--- src/rtl/apb_csr_pkg.sv ---
// Shared constants for the APB CSR block: register offsets, decoder select
// bit positions and the RANDOM LFSR polynomial.
package apb_csr_pkg;

  localparam logic [7:0] OFF_TYPE       = 8'h00;
  localparam logic [7:0] OFF_RANDOM     = 8'h01;
  localparam logic [7:0] OFF_INT_CLEAR  = 8'h02;
  localparam logic [7:0] OFF_INT_STATUS = 8'h03;
  localparam logic [7:0] OFF_MASK       = 8'h04;

  // w_en_all = {MASK, INT_CLEAR, RANDOM}
  localparam int W_RANDOM    = 0;
  localparam int W_INT_CLEAR = 1;
  localparam int W_MASK      = 2;

  // r_en_all = {MASK, INT_STATUS, INT_CLEAR, RANDOM, TYPE}
  localparam int R_TYPE       = 0;
  localparam int R_RANDOM     = 1;
  localparam int R_INT_CLEAR  = 2;
  localparam int R_INT_STATUS = 3;
  localparam int R_MASK       = 4;

  localparam int          LFSR_WIDTH = 32;
  localparam logic [31:0] LFSR_TAPS  = 32'h8020_0003;
  localparam logic [31:0] LFSR_RESET = 32'h0000_0001;

  // One right-shifting Galois step; the shifted-out bit folds back through the taps.
  function automatic logic [31:0] lfsr_step(input logic [31:0] v);
    return {1'b0, v[31:1]} ^ (v[0] ? LFSR_TAPS : 32'h0);
  endfunction

endpackage

--- src/rtl/apb_csr_lfsr.sv ---
// Free-running 32-bit Galois LFSR with a seed load that overrides the step.
module apb_csr_lfsr
  import apb_csr_pkg::*;
(
  input  logic                  clk,
  input  logic                  rst,
  input  logic                  load,
  input  logic [LFSR_WIDTH-1:0] seed,
  output logic [LFSR_WIDTH-1:0] value
);

  logic [LFSR_WIDTH-1:0] value_q;
  logic [LFSR_WIDTH-1:0] value_d;

  always_comb begin
    value_d = lfsr_step(value_q);
    if (load) begin
      // an all-zero state would lock the register up
      value_d = (seed == '0) ? LFSR_RESET : seed;
    end
  end

  always_ff @(posedge clk or posedge rst) begin
    if (rst) begin
      value_q <= LFSR_RESET;
    end else begin
      value_q <= value_d;
    end
  end

  assign value = value_q;

endmodule

--- src/rtl/apb_csr_regs.sv ---
// APB CSR register file: TYPE, RANDOM (LFSR), INT_CLEAR, INT_STATUS, MASK,
// with registered read data and a registered masked interrupt.
module apb_csr_regs
  import apb_csr_pkg::*;
#(
  parameter int          DATA_WIDTH = 32,
  parameter int          INT_WIDTH  = 8,
  parameter logic [31:0] TYPE_VALUE = 32'h0000_A5C1
) (
  input  logic                  clk,
  input  logic                  rst,
  input  logic                  wr_strobe,
  input  logic                  rd_strobe,
  input  logic [2:0]            w_en_all,
  input  logic [4:0]            r_en_all,
  input  logic [DATA_WIDTH-1:0] wdata,
  input  logic [INT_WIDTH-1:0]  int_src,
  output logic [DATA_WIDTH-1:0] rdata,
  output logic                  irq
);

  logic [INT_WIDTH-1:0]  clr_q, clr_d;
  logic [INT_WIDTH-1:0]  status_q, status_d;
  logic [INT_WIDTH-1:0]  mask_q, mask_d;
  logic [INT_WIDTH-1:0]  clr_hit;
  logic [DATA_WIDTH-1:0] rdata_q, rdata_d;
  logic                  irq_q, irq_d;
  logic                  lfsr_load;
  logic [LFSR_WIDTH-1:0] lfsr_value;

  assign lfsr_load = wr_strobe & w_en_all[W_RANDOM];

  apb_csr_lfsr u_lfsr (
    .clk   (clk),
    .rst   (rst),
    .load  (lfsr_load),
    .seed  (wdata[LFSR_WIDTH-1:0]),
    .value (lfsr_value)
  );

  assign clr_hit = (wr_strobe & w_en_all[W_INT_CLEAR]) ? wdata[INT_WIDTH-1:0] : '0;

  // a new request wins over a clear landing on the same bit
  for (genvar gi = 0; gi < INT_WIDTH; gi++) begin : g_status
    assign status_d[gi] = int_src[gi] | (status_q[gi] & ~clr_hit[gi]);
  end

  always_comb begin
    clr_d  = clr_q;
    mask_d = mask_q;
    if (wr_strobe) begin
      if (w_en_all[W_INT_CLEAR]) clr_d  = wdata[INT_WIDTH-1:0];
      if (w_en_all[W_MASK])      mask_d = wdata[INT_WIDTH-1:0];
    end
  end

  assign irq_d = |(status_q & mask_q);

  always_comb begin
    rdata_d = rdata_q;
    if (rd_strobe) begin
      case (r_en_all)
        5'(1 << R_TYPE):       rdata_d = DATA_WIDTH'(TYPE_VALUE);
        5'(1 << R_RANDOM):     rdata_d = DATA_WIDTH'(lfsr_value);
        5'(1 << R_INT_CLEAR):  rdata_d = DATA_WIDTH'(clr_q);
        5'(1 << R_INT_STATUS): rdata_d = DATA_WIDTH'(status_q);
        5'(1 << R_MASK):       rdata_d = DATA_WIDTH'(mask_q);
        default:               rdata_d = '0;
      endcase
    end
  end

  always_ff @(posedge clk or posedge rst) begin
    if (rst) begin
      clr_q    <= '0;
      status_q <= '0;
      mask_q   <= '0;
      rdata_q  <= '0;
      irq_q    <= 1'b0;
    end else begin
      clr_q    <= clr_d;
      status_q <= status_d;
      mask_q   <= mask_d;
      rdata_q  <= rdata_d;
      irq_q    <= irq_d;
    end
  end

  assign rdata = rdata_q;
  assign irq   = irq_q;

endmodule
--- config.mk ---
export PLATFORM = ihp-sg13g2
export DESIGN_NAME = apb_csr_regs
export DESIGN_NICKNAME = d
export VERILOG_FILES = /design/src/rtl/apb_csr_pkg.sv /design/src/rtl/apb_csr_lfsr.sv /design/src/rtl/apb_csr_regs.sv
export SDC_FILE = /design/constraint.sdc
export NUM_CORES = 1
export LEC_CHECK = 0
export BUFFER_PORTS_ARGS = -buffer_cell sg13g2_buf_2
export CORE_ASPECT_RATIO = 2
export CORE_MARGIN = 20
export CORE_UTILIZATION = 55
export CTS_CLUSTER_DIAMETER = 80
export CTS_CLUSTER_SIZE = 8
export DETAILED_ROUTE_END_ITERATION = 10
export GPL_TIMING_DRIVEN = 0
export PLACE_DENSITY = 0.88
export SETUP_SLACK_MARGIN = 0.3
export SKIP_CTS_REPAIR_TIMING = 1
export SLEW_MARGIN = 20
export SYNTH_ARGS = -nofsm -noshare
export SYNTH_HDL_FRONTEND = slang
export SYNTH_HIERARCHICAL = 1
export SYNTH_SLANG_ARGS = --single-unit
export TNS_END_PERCENT = 50
--- constraint.sdc ---
create_clock -name clk -period 1.7 [get_ports clk]
set_input_delay 0.34 -clock clk [delete_from_list [all_inputs] [get_ports clk]]
set_output_delay 0.34 -clock clk [all_outputs]
set_load 0.02 [all_outputs]
==> results of run 1 <==
==> cell usage after synthesis, drive strengths merged <==
master	count	area, sq um
dfrbpq	89	4360
inv	42	230.4
mux2	37	671.3
o21ai	33	299.4
buf	21	286.7
nand3	20	181.4
a22oi	16	173.6
nand2	16	116.1
nand3b	15	190.5
a21oi	13	117.9
nor4	9	174.2
a21o	8	101.6
nor2b	5	45.36
nor3	5	52.62
a221oi	4	58.06
and2	4	36.29
nor2	4	29.03
nand4	3	32.66
or3	3	38.10
xor2	2	29.03
xnor2	1	14.52
==> area by class of cell <==
type	count	area (sq um)
buffer	21	286.7
inverter	42	232.2
timing repair buffer	112	959.8
clock inverter	7	38.10
clock buffer	17	749.3
multi-input combinational	198	2362
fill	558	3814
sequential	89	4360
==> power breakdown <==
part           switching, mW  internal, mW
Combinational          0.225         0.226
Clock                  0.620          1.42
Sequential             0.119          3.13
Total                  0.964          4.78
==> worst max-delay path: cells and delay by family <==
kind,cells,cell delay (ns)
AOI/OAI and AO/OA,2,0.26
buffers and inverters,5,0.56
and+or+nand+nor,2,0.29
==> metal layers <==
| layer | global-route usage | vias to the layer above | wire, um |
|---|---|---|---|
| Metal1 | - | 1574 | - |
| Metal5 | 0 | - | 0 |
| Metal2 | 0.2629 | 1455 | 8636 |
| Metal3 | 0.1180 | 150 | 5627 |
| Metal4 | 0.006166 | 0 | 1481 |
==> state kept, by name (all words and copies together), names as in the netlist <==
signal        count
mask_q            8
clr_q             8
u_lfsr/value     32
irq               1
status_q          8
rdata            32
==> per-stage QoR <==
| stage | power (mW) | cells | setup slack [ns] |
|---|---|---|---|
| CTS | 5.763 | 486 | 0.4423 |
| global route | 5.905 | 486 | 0.3894 |
| global placement | 3.665 | 431 | 0.3177 |
| finish | 5.743 | 486 | 0.4172 |
| detailed placement | 3.714 | 462 | 0.1322 |
| floorplan | 3.509 | 350 | 0.5981 |
==> cells by family (layout without fill, tap and decap cells) <==
kind of cell | Yosys count | in the layout | share of synthesized area
AO/OA/AOI/OAI | 74 | 74 | 0.1037
flip-flops | 89 | 89 | 0.6023
AND/OR/NAND/NOR | 84 | 84 | 0.1238
XOR/XNOR | 3 | 3 | 0.006016
multiplexers | 37 | 37 | 0.09274
buffers and inverters | 63 | 199 | 0.07143
==> how the worst min path moves through the flow <==
| stage | startpoint | end | cells past startpoint |
|---|---|---|---|
| 2_1_floorplan | u_lfsr/value[10] | rdata[10] | 2 |
| 3_3_place_gp | u_lfsr/value[10] | rdata[10] | 2 |
| 3_5_place_dp | rdata[26] | rdata[26] | 2 |
| 4_1_cts | int_src[2] | status_q[2] | 2 |
| 5_1_grt | int_src[2] | status_q[2] | 2 |
| 6_report | int_src[2] | status_q[2] | 2 |
==> layout by cell type (no fill, tap or decap), drive strengths merged <==
cell type and instances:
nand3b 15, o21ai 33, a21o 8, xnor2 1, or3 3, nor3 5, nand3 20, and2 4
xor2 2, nor2 4, nand4 3, mux2 37, nor4 9, nand2 16, nor2b 5, a22oi 16
dfrbpq 89, a221oi 4, inv 49, buf 150, a21oi 13
==> flow_metrics.env, run 1 <==
export IMPL_run_status="finished with violations"
export IMPL_violations="fanout limit"
export IMPL_ctsHtreeMaxLevel=4
export IMPL_endpoint="rdata[3]"
export IMPL_setup_tns_ns=0
export IMPL_period_minus_slack_ns=1.283
export IMPL_root_buffer="sg13g2_buf_8"
export IMPL_vias_per_cell=6.541
export IMPL_timing_critical_path_required_ns=1.87
export IMPL_drtAntennaViolNets=0
export IMPL_slew_limit_headroom=0.8667
export IMPL_netlist_instances=350
export IMPL_drt_pass1_iterations=4
export IMPL_floorplan_die_width_um=121.1
export IMPL_synth_yosys_warnings=4
export IMPL_detailedPlacementHpwl_um=12880
export IMPL_area_growth_pct=24.16
export IMPL_timing_critical_path_slowest_stage_cell="sg13g2_buf_1"
export IMPL_pin_count_of_the_biggest_net_entering_global_routing=17
export IMPL_initial_drc_count=177
export IMPL_groute_usage_overall=0.09301
export IMPL_wirelength_um=15750
export IMPL_tritoncts="built"
export IMPL_worstRegToRegCells=4
export IMPL_utilization=0.7021
export IMPL_route_vias_total=3179
export IMPL_timing_clock_skew_ns=0.009270
export IMPL_floorplan_die_area_sq_um=24500
export IMPL_power_density_nw_per_um2=639.0
export IMPL_crit_path_start="r_en_all[3]"
export IMPL_post_route_drc_violation_count=0
export IMPL_setup_violations_final=0
export IMPL_final_area_sq_um=8989
export IMPL_ir_drop_mv=6.420
export IMPL_tap_cells=0
export IMPL_clkTransAtPathRegs_ns=0.03
export IMPL_drive_above_1_share=0.2490
export IMPL_critical_path_max_stage_delay_ns=0.19
export IMPL_globalRoute_totalOverflow=0
export IMPL_cts_buffers=17
export IMPL_total_leakage_power_nw=311.7
export IMPL_max_clock_freq_mhz=779.5
export IMPL_yosysSeqAreaShare=0.6023
export IMPL_clock_sink_count=89
export IMPL_synth_nets=402
export IMPL_worstPathMaxFanout=8
export IMPL_timing_rr_start="mask_q[3]"
export IMPL_antenna_diode_count=0
export IMPL_postPlaceCellArea_sq_um=8201
export IMPL_finalHoldWorstSlack_ns=0.2033
export IMPL_period_share=0.7546
export IMPL_worstPathArrival_ns=1.45
export IMPL_gpl_final_weighted_congestion=0.5139
export IMPL_reg2reg_to="rdata[3]"
export IMPL_hold_viol_final=0
export IMPL_placementRows=42
export IMPL_syn_cell_area_sq_um=7239
export IMPL_path_class="primary input to register"
export IMPL_antenna_found_initial=0
export IMPL_routed_wire_length_per_instance_um=32.40
export IMPL_worstPathCellList="buf_8, buf_1, nor4_2, and2_1, buf_8, buf_16, buf_1, a221oi_1, a21oi_1"
export IMPL_timing_critical_path_from_type="primary input"
export IMPL_rsz0062_at_grt="false"
export IMPL_end_kind="register"
export IMPL_synth_lib_cells_used_distinct=28
export IMPL_vias_in_the_first_global_route=3137
export IMPL_wire_length_of_the_first_global_routing_pass_um=23840
export IMPL_initial_utilization=0.5655
export IMPL_synthesis_area_per_instance_sq_um=20.68
export IMPL_ctsLongestPathBuffers=2
export IMPL_io_pins=85
export IMPL_worst_skew_pair_late_latency_ns=0.30
export IMPL_pins_over_their_fanout_limit=1
export IMPL_ff2ff_setup_slack_ns=1.00
export IMPL_cap_violations=0
export IMPL_postSynthRegisterBits=89
export IMPL_hold_path_class="primary input to register"
export IMPL_core_area_sq_um=12800
export IMPL_tightestPinTransition_ns=0.3343
export IMPL_place_port_buffers=81
export IMPL_nNetsFinal=533
export IMPL_dieHeight_um=202.3
export IMPL_maxSlewViolCount=0
Power figures use the tool's default switching activity.
==> run 2: changes to the inputs <==
Settings changed: ABC_AREA set to 1, CORE_UTILIZATION 55 to 50, PLACE_DENSITY 0.88 to 0.84.
Clock period 1.7 ns to 1 ns, I/O delays scaled along.
==> flow_metrics.env, run 2 <==
export IMPL_run_status="finished with violations"
export IMPL_path_class="primary input to register"
export IMPL_timing_critical_path_required_ns=1.18
export IMPL_worstRegToRegCells=6
export IMPL_post_route_drc_violation_count=0
export IMPL_cts_buffers=17
export IMPL_placedCellCount=590
export IMPL_synth_top_area_frac=0.5665
export IMPL_io_pins=85
export IMPL_final_common_cell="sg13g2_dfrbpq_1"
export IMPL_utilization=0.6963
export IMPL_setup_violations_final=0
export IMPL_timing_clock_skew_ns=0.007231
export IMPL_ir_drop_mv=30.24
export IMPL_maxSlewViolCount=0
export IMPL_synth_yosys_warnings=4
export IMPL_hold_viol_final=0
export IMPL_groute_usage_overall=0.08780
export IMPL_route_vias_total=3871
export IMPL_worstPathMaxFanout=6
export IMPL_synth_top_cells_by_count="89 x sg13g2_dfrbpq_1, 57 x sg13g2_inv_1, 52 x sg13g2_nand3_1"
export IMPL_clock_sink_count=89
export IMPL_ctsLongestPathBuffers=2
export IMPL_dp_worst_setup_slack_ns=-0.6725
export IMPL_tap_cells=0
export IMPL_timing_critical_path_from_type="primary input"
export IMPL_violations="fanout limit"
export IMPL_placementRows=45
export IMPL_detailedPlacementHpwl_um=13560
export IMPL_hold_path_class="primary input to register"
export IMPL_rsz0062_at_grt="true"
export IMPL_gpl_final_weighted_congestion=0.5213
export IMPL_wirelength_um=18100
export IMPL_nNetsFinal=685
export IMPL_synth_top_cells_by_area="sg13g2_dfrbpq_1 57%, sg13g2_nand3_1 6.1%, sg13g2_nor2_1 4.4%, sg13g2_o21ai_1 4.1%, sg13g2_inv_1 4.0%"
export IMPL_drive_above_1_share=0.3448
export IMPL_initial_utilization=0.5179
export IMPL_core_area_sq_um=14860
export IMPL_metal4_wirelength_um=1467
export IMPL_initial_drc_count=351
export IMPL_routed_wire_length_per_instance_um=28.36
export IMPL_wl_metal3_um=6571
export IMPL_period_share=0.8611
export IMPL_yosysSeqAreaShare=0.5665
export IMPL_drt_pass1_iterations=4
export IMPL_area_growth_pct=34.44
export IMPL_floorplan_die_area_sq_um=27520
export IMPL_netlist_instances=473
export IMPL_synthesis_area_per_instance_sq_um=16.27
export IMPL_postSynthRegisterBits=89
export IMPL_end_kind="register"
export IMPL_cap_violations=0
export IMPL_pins_over_their_fanout_limit=1
export IMPL_tightestPinTransition_ns=0.2478
export IMPL_drtAntennaViolNets=0
export IMPL_clkTransAtPathRegs_ns=0.03
export IMPL_worstPathArrival_ns=1.04
export IMPL_final_cells=638
export IMPL_worst_skew_pair_late_latency_ns=0.30
export IMPL_post_synth_top_area_cell="sg13g2_dfrbpq_1"
export IMPL_mostFrequentLayoutCells="84 x sg13g2_dfrbpq_1, 83 x sg13g2_buf_2, 58 x sg13g2_inv_1, 52 x sg13g2_nand3_1, 45 x sg13g2_nor2_1"
export IMPL_ctsHtreeMaxLevel=4
export IMPL_setup_tns_ns=0
export IMPL_final_setup_worst_slack_ns=0.1389
export IMPL_synth_main_ff_cell="sg13g2_dfrbpq_1"
export IMPL_synth_nets=525
export IMPL_finalHoldWorstSlack_ns=0.06253
export IMPL_floorplan_die_width_um=127.7
export IMPL_pin_count_of_the_biggest_net_entering_global_routing=17
export IMPL_max_clock_freq_mhz=1161
export IMPL_vias_per_cell=6.067
export IMPL_syn_cell_area_sq_um=7697
export IMPL_antenna_diode_count=0
export IMPL_period_minus_slack_ns=0.8611
export IMPL_place_port_buffers=83
export IMPL_metal2Wirelength_um=10030
export IMPL_wire_length_of_the_first_global_routing_pass_um=25350
export IMPL_total_leakage_power_nw=384.7
export IMPL_tritoncts="built"
export IMPL_synth_lib_cells_used_distinct=25
export IMPL_vias_in_the_first_global_route=3560
export IMPL_globalRoute_totalOverflow=0
export IMPL_dieHeight_um=215.5
export IMPL_root_buffer="sg13g2_buf_8"
export IMPL_antenna_found_initial=0
export IMPL_synthMostInstantiatedCell="sg13g2_dfrbpq_1"
export IMPL_slew_limit_headroom=0.9012
export IMPL_power_density_nw_per_um2=949.5
export IMPL_hold_path_cell_count=2
## run 2: cell types whose count changed after synthesis, moves of 12 or more
cell,before,now
sg13g2_a21oi_1,13,31
sg13g2_a22oi_1,16,4
sg13g2_inv_1,41,57
sg13g2_inv_2,1,17
sg13g2_mux2_1,37,1
sg13g2_nand2_2,0,19
sg13g2_nand2b_1,0,12
sg13g2_nand3_1,20,52
sg13g2_nand3b_1,15,0
sg13g2_nor2_1,4,47
## run 2: worst max-delay path, cell delays in order
cell and delay, ns:
sg13g2_buf_16 0.06, sg13g2_nor2_2 0.08, sg13g2_buf_8 0.09, sg13g2_nand2_2 0.06
sg13g2_nor2_2 0.09, sg13g2_buf_8 0.11, sg13g2_buf_1 0.08, sg13g2_nand2_2 0.07
sg13g2_nand3_1 0.10, sg13g2_nor2b_1 0.05, sg13g2_nor2b_1 0.05
## run 2: through the flow
step / area, sq um / power (mW)
after floorplan: 7704 / 5.844
after global placement: 8457 / 6.119
after detailed placement: 8704 / 6.186
after CTS: 9491 / 9.704
after global routing: 10350 / 10.11
final: 10350 / 9.825
## run 2: final cells by class
cell class                 count  area [sq um]
fill                         647          4512
sequential                    89          4369
multi-input combinational    282          2642
timing repair buffer         141          1671
clock buffer                  17         749.3
inverter                      85         575.2
buffer                        17         303.0
clock inverter                 7         38.10
## run 2: logic make-up (layout without fill, tap and decap cells)
logic type      after synthesis  in the layout  synth area share
xor+xnor                      2              2          0.003772
compound gates               85             85            0.1087
mux                           1              1          0.002357
simple gates                194            194            0.2211
flops                        89             89            0.5665
buf+inv                     102            267           0.09760
## run 2: power breakdown
group / switching, mW / internal [mW]
Clock: 1.10 / 2.41
Sequential: 0.163 / 5.24
Combinational: 0.496 / 0.417
## run 2: worst paths after layout
path / startpoint / end / slack, ns
min in group asynchronous: rst / status_q[5] / 0.23
min reg2reg: rdata[26] / rdata[26] / 0.29
max: r_en_all[3] / rdata[3] / 0.14
max in group asynchronous: rst / rdata[6] / 0.34
min: int_src[0] / status_q[0] / 0.06
max reg2reg: u_lfsr/value[0] / rdata[0] / 0.26
## run 2: routing by layer
| metal | vias to the layer above | part of all wire | global-route usage |
|---|---|---|---|
| Metal1 | 1908 | - | - |
| Metal2 | 1770 | 0.55 | 0.2559 |
| Metal3 | 191 | 0.36 | 0.1085 |
| Metal4 | 2 | 0.081 | 0.005313 |
| Metal5 | - | 0.0012 | 0 |
==> run 3: changes to the inputs <==
Settings changed: CORE_UTILIZATION 50 to 55, CTS_BUF_LIST set to sg13g2_buf_2, PLACE_DENSITY 0.84 to 0.87.
Clock period 1 ns to 0.8 ns, I/O delays scaled along.
==> flow_metrics.env, run 3 (same netlist as run 2, synthesis figures left out) <==
export IMPL_vias_in_the_first_global_route=3690
export IMPL_worstRegToRegCells=5
export IMPL_final_area_sq_um=11170
export IMPL_max_clock_freq_mhz=1194
export IMPL_drt_pass1_iterations=5
export IMPL_setup_violations_final=22
export IMPL_postPlaceCellArea_sq_um=8715
export IMPL_power_switching_mw=1.959
export IMPL_power_density_nw_per_um2=870.0
export IMPL_place_port_buffers=83
export IMPL_tritoncts="built"
export IMPL_reg2reg_to="rdata[7]"
export IMPL_route_vias_total=4528
export IMPL_end_kind="register"
export IMPL_dp_worst_setup_slack_ns=-0.7415
export IMPL_share_seq_of_total_power=0.698
export IMPL_pins_over_their_fanout_limit=1
export IMPL_cts_buffers=17
export IMPL_antenna_diode_count=0
export IMPL_ctsHtreeMaxLevel=4
export IMPL_groute_usage_overall=0.09138
export IMPL_comb_power_share=0.153
export IMPL_detailedPlacementHpwl_um=13650
export IMPL_clkTransAtPathRegs_ns=0.08
export IMPL_tightestPinTransition_ns=0.3449
export IMPL_hold_path_cell_count=3
export IMPL_slew_limit_headroom=0.8625
export IMPL_min_from="wdata[4]"
export IMPL_worst_skew_pair_late_latency_ns=0.37
export IMPL_initial_utilization=0.5702
export IMPL_dieHeight_um=207.3
export IMPL_tap_cells=0
export IMPL_period_minus_slack_ns=0.8378
export IMPL_power_internal_mw=7.755
export IMPL_ir_drop_mv=8.362
export IMPL_hold_viol_final=0
export IMPL_pin_count_of_the_biggest_net_entering_global_routing=17
export IMPL_core_area_sq_um=13500
export IMPL_worstPathMaxFanout=2
export IMPL_globalRoute_totalOverflow=0
export IMPL_wirelength_um=21830
export IMPL_timing_rr_start="u_lfsr/value[7]"
export IMPL_hold_path_class="primary input to register"
export IMPL_placementRows=43
export IMPL_wire_length_of_the_first_global_routing_pass_um=25200
export IMPL_floorplan_die_area_sq_um=25630
export IMPL_violations="fanout limit, setup timing"
export IMPL_floorplan_die_width_um=123.6
export IMPL_run_status="finished with violations"
export IMPL_period_share=1.047
export IMPL_fill_cell_total_of_the_finished_layout=433
export IMPL_drive_above_1_share=0.4014
export IMPL_metal4_wirelength_um=2751
export IMPL_final_common_cell="sg13g2_buf_2"
export IMPL_switching_share=0.2017
export IMPL_ff2ff_setup_slack_ns=-0.04
export IMPL_hold_worst_path_end="mask_q[4]"
export IMPL_gpl_final_weighted_congestion=0.5629
export IMPL_power_clock_fraction=0.148
export IMPL_root_buffer="sg13g2_buf_2"
export IMPL_vias_per_cell=6.469
export IMPL_cap_violations=0
export IMPL_path_class="register to register"
export IMPL_worstPathArrival_ns=1.08
export IMPL_drtAntennaViolNets=0
export IMPL_timing_clock_skew_ns=0.01391
export IMPL_total_power_mw=9.714
export IMPL_io_pins=85
export IMPL_maxSlewViolCount=0
export IMPL_routed_wire_length_per_instance_um=31.18
export IMPL_rsz0062_at_grt="true"
export IMPL_final_setup_worst_slack_ns=-0.03778
export IMPL_wl_metal3_um=7194
export IMPL_nNetsFinal=747
export IMPL_utilization=0.8273
export IMPL_post_route_drc_violation_count=0
export IMPL_timing_critical_path_from_type="register"
export IMPL_metal2Wirelength_um=11800
export IMPL_mostFrequentLayoutCells="76 x sg13g2_buf_2, 54 x sg13g2_inv_1, 52 x sg13g2_nand3_1, 52 x sg13g2_buf_1"
export IMPL_timing_critical_path_required_ns=1.04
export IMPL_initial_drc_count=404
export IMPL_antenna_found_initial=0
export IMPL_clock_sink_count=89
export IMPL_finalHoldWorstSlack_ns=0.03014
export IMPL_total_leakage_power_nw=276.3
export IMPL_ctsLongestPathBuffers=2
export IMPL_area_growth_pct=45.07
## run 3: cell count changes in the layout (fill, tap and decap cells not counted), moves of 4 or more
cell	delta
sg13g2_dfrbpq_1	-44
sg13g2_dfrbpq_2	+44
sg13g2_dlygate4sd3_1	+42
sg13g2_buf_8	+32
sg13g2_buf_16	-17
sg13g2_buf_1	+12
sg13g2_buf_2	-7
sg13g2_inv_1	-4
## run 3: power groups by stage
stage                     clock network, mW  registers, mW  logic, mW
after floorplan                           0           6.77      0.537
after global placement                    0           6.78      0.865
after detailed placement                  0           6.80      0.938
after CTS                              1.38           6.70      0.945
after global routing                   1.62           6.79       1.59
final                                  1.44           6.78       1.49
## run 3: final cells by class
type	instances	area (sq um)	share of cell area
Inverter	85	593.3	0.05314
Multi-Input combinational cell	282	2669	0.2390
Timing Repair Buffer	203	2987	0.2675
Sequential cell	89	4449	0.3984
Clock buffer	17	154.2	0.01381
Buffer	17	275.8	0.02470
Clock inverter	7	38.10	0.003412
## run 3: metal layers
layer   track usage  part of all wire
Metal5            0            0.0039
Metal3       0.1113              0.33
Metal2       0.2648              0.54
Metal4      0.01293              0.13
## run 3: critical path: stages (launching register included)
cell and delay (ns):
sg13g2_dfrbpq_1 0.22, sg13g2_inv_1 0.04, sg13g2_nor3_1 0.18, sg13g2_nor2_1 0.11, sg13g2_nor2b_1 0.10, sg13g2_nor2b_1 0.05
## run 3: per-stage QoR
step           TNS, ns  std cells
6_report       -0.2476        700
5_1_grt         -2.961        700
4_1_cts         -12.02        614
3_5_place_dp    -56.58        590
3_3_place_gp    -16.43        556
2_1_floorplan   -2.266        473
## run 3: worst max-delay path by stage
stage | startpoint | to
after floorplan | r_en_all[2] | rdata[11]
after global placement | r_en_all[2] | rdata[9]
after detailed placement | r_en_all[1] | rdata[9]
after CTS | r_en_all[1] | rdata[9]
after global routing | rdata[15] | rdata[15]
final | u_lfsr/value[7] | rdata[7]
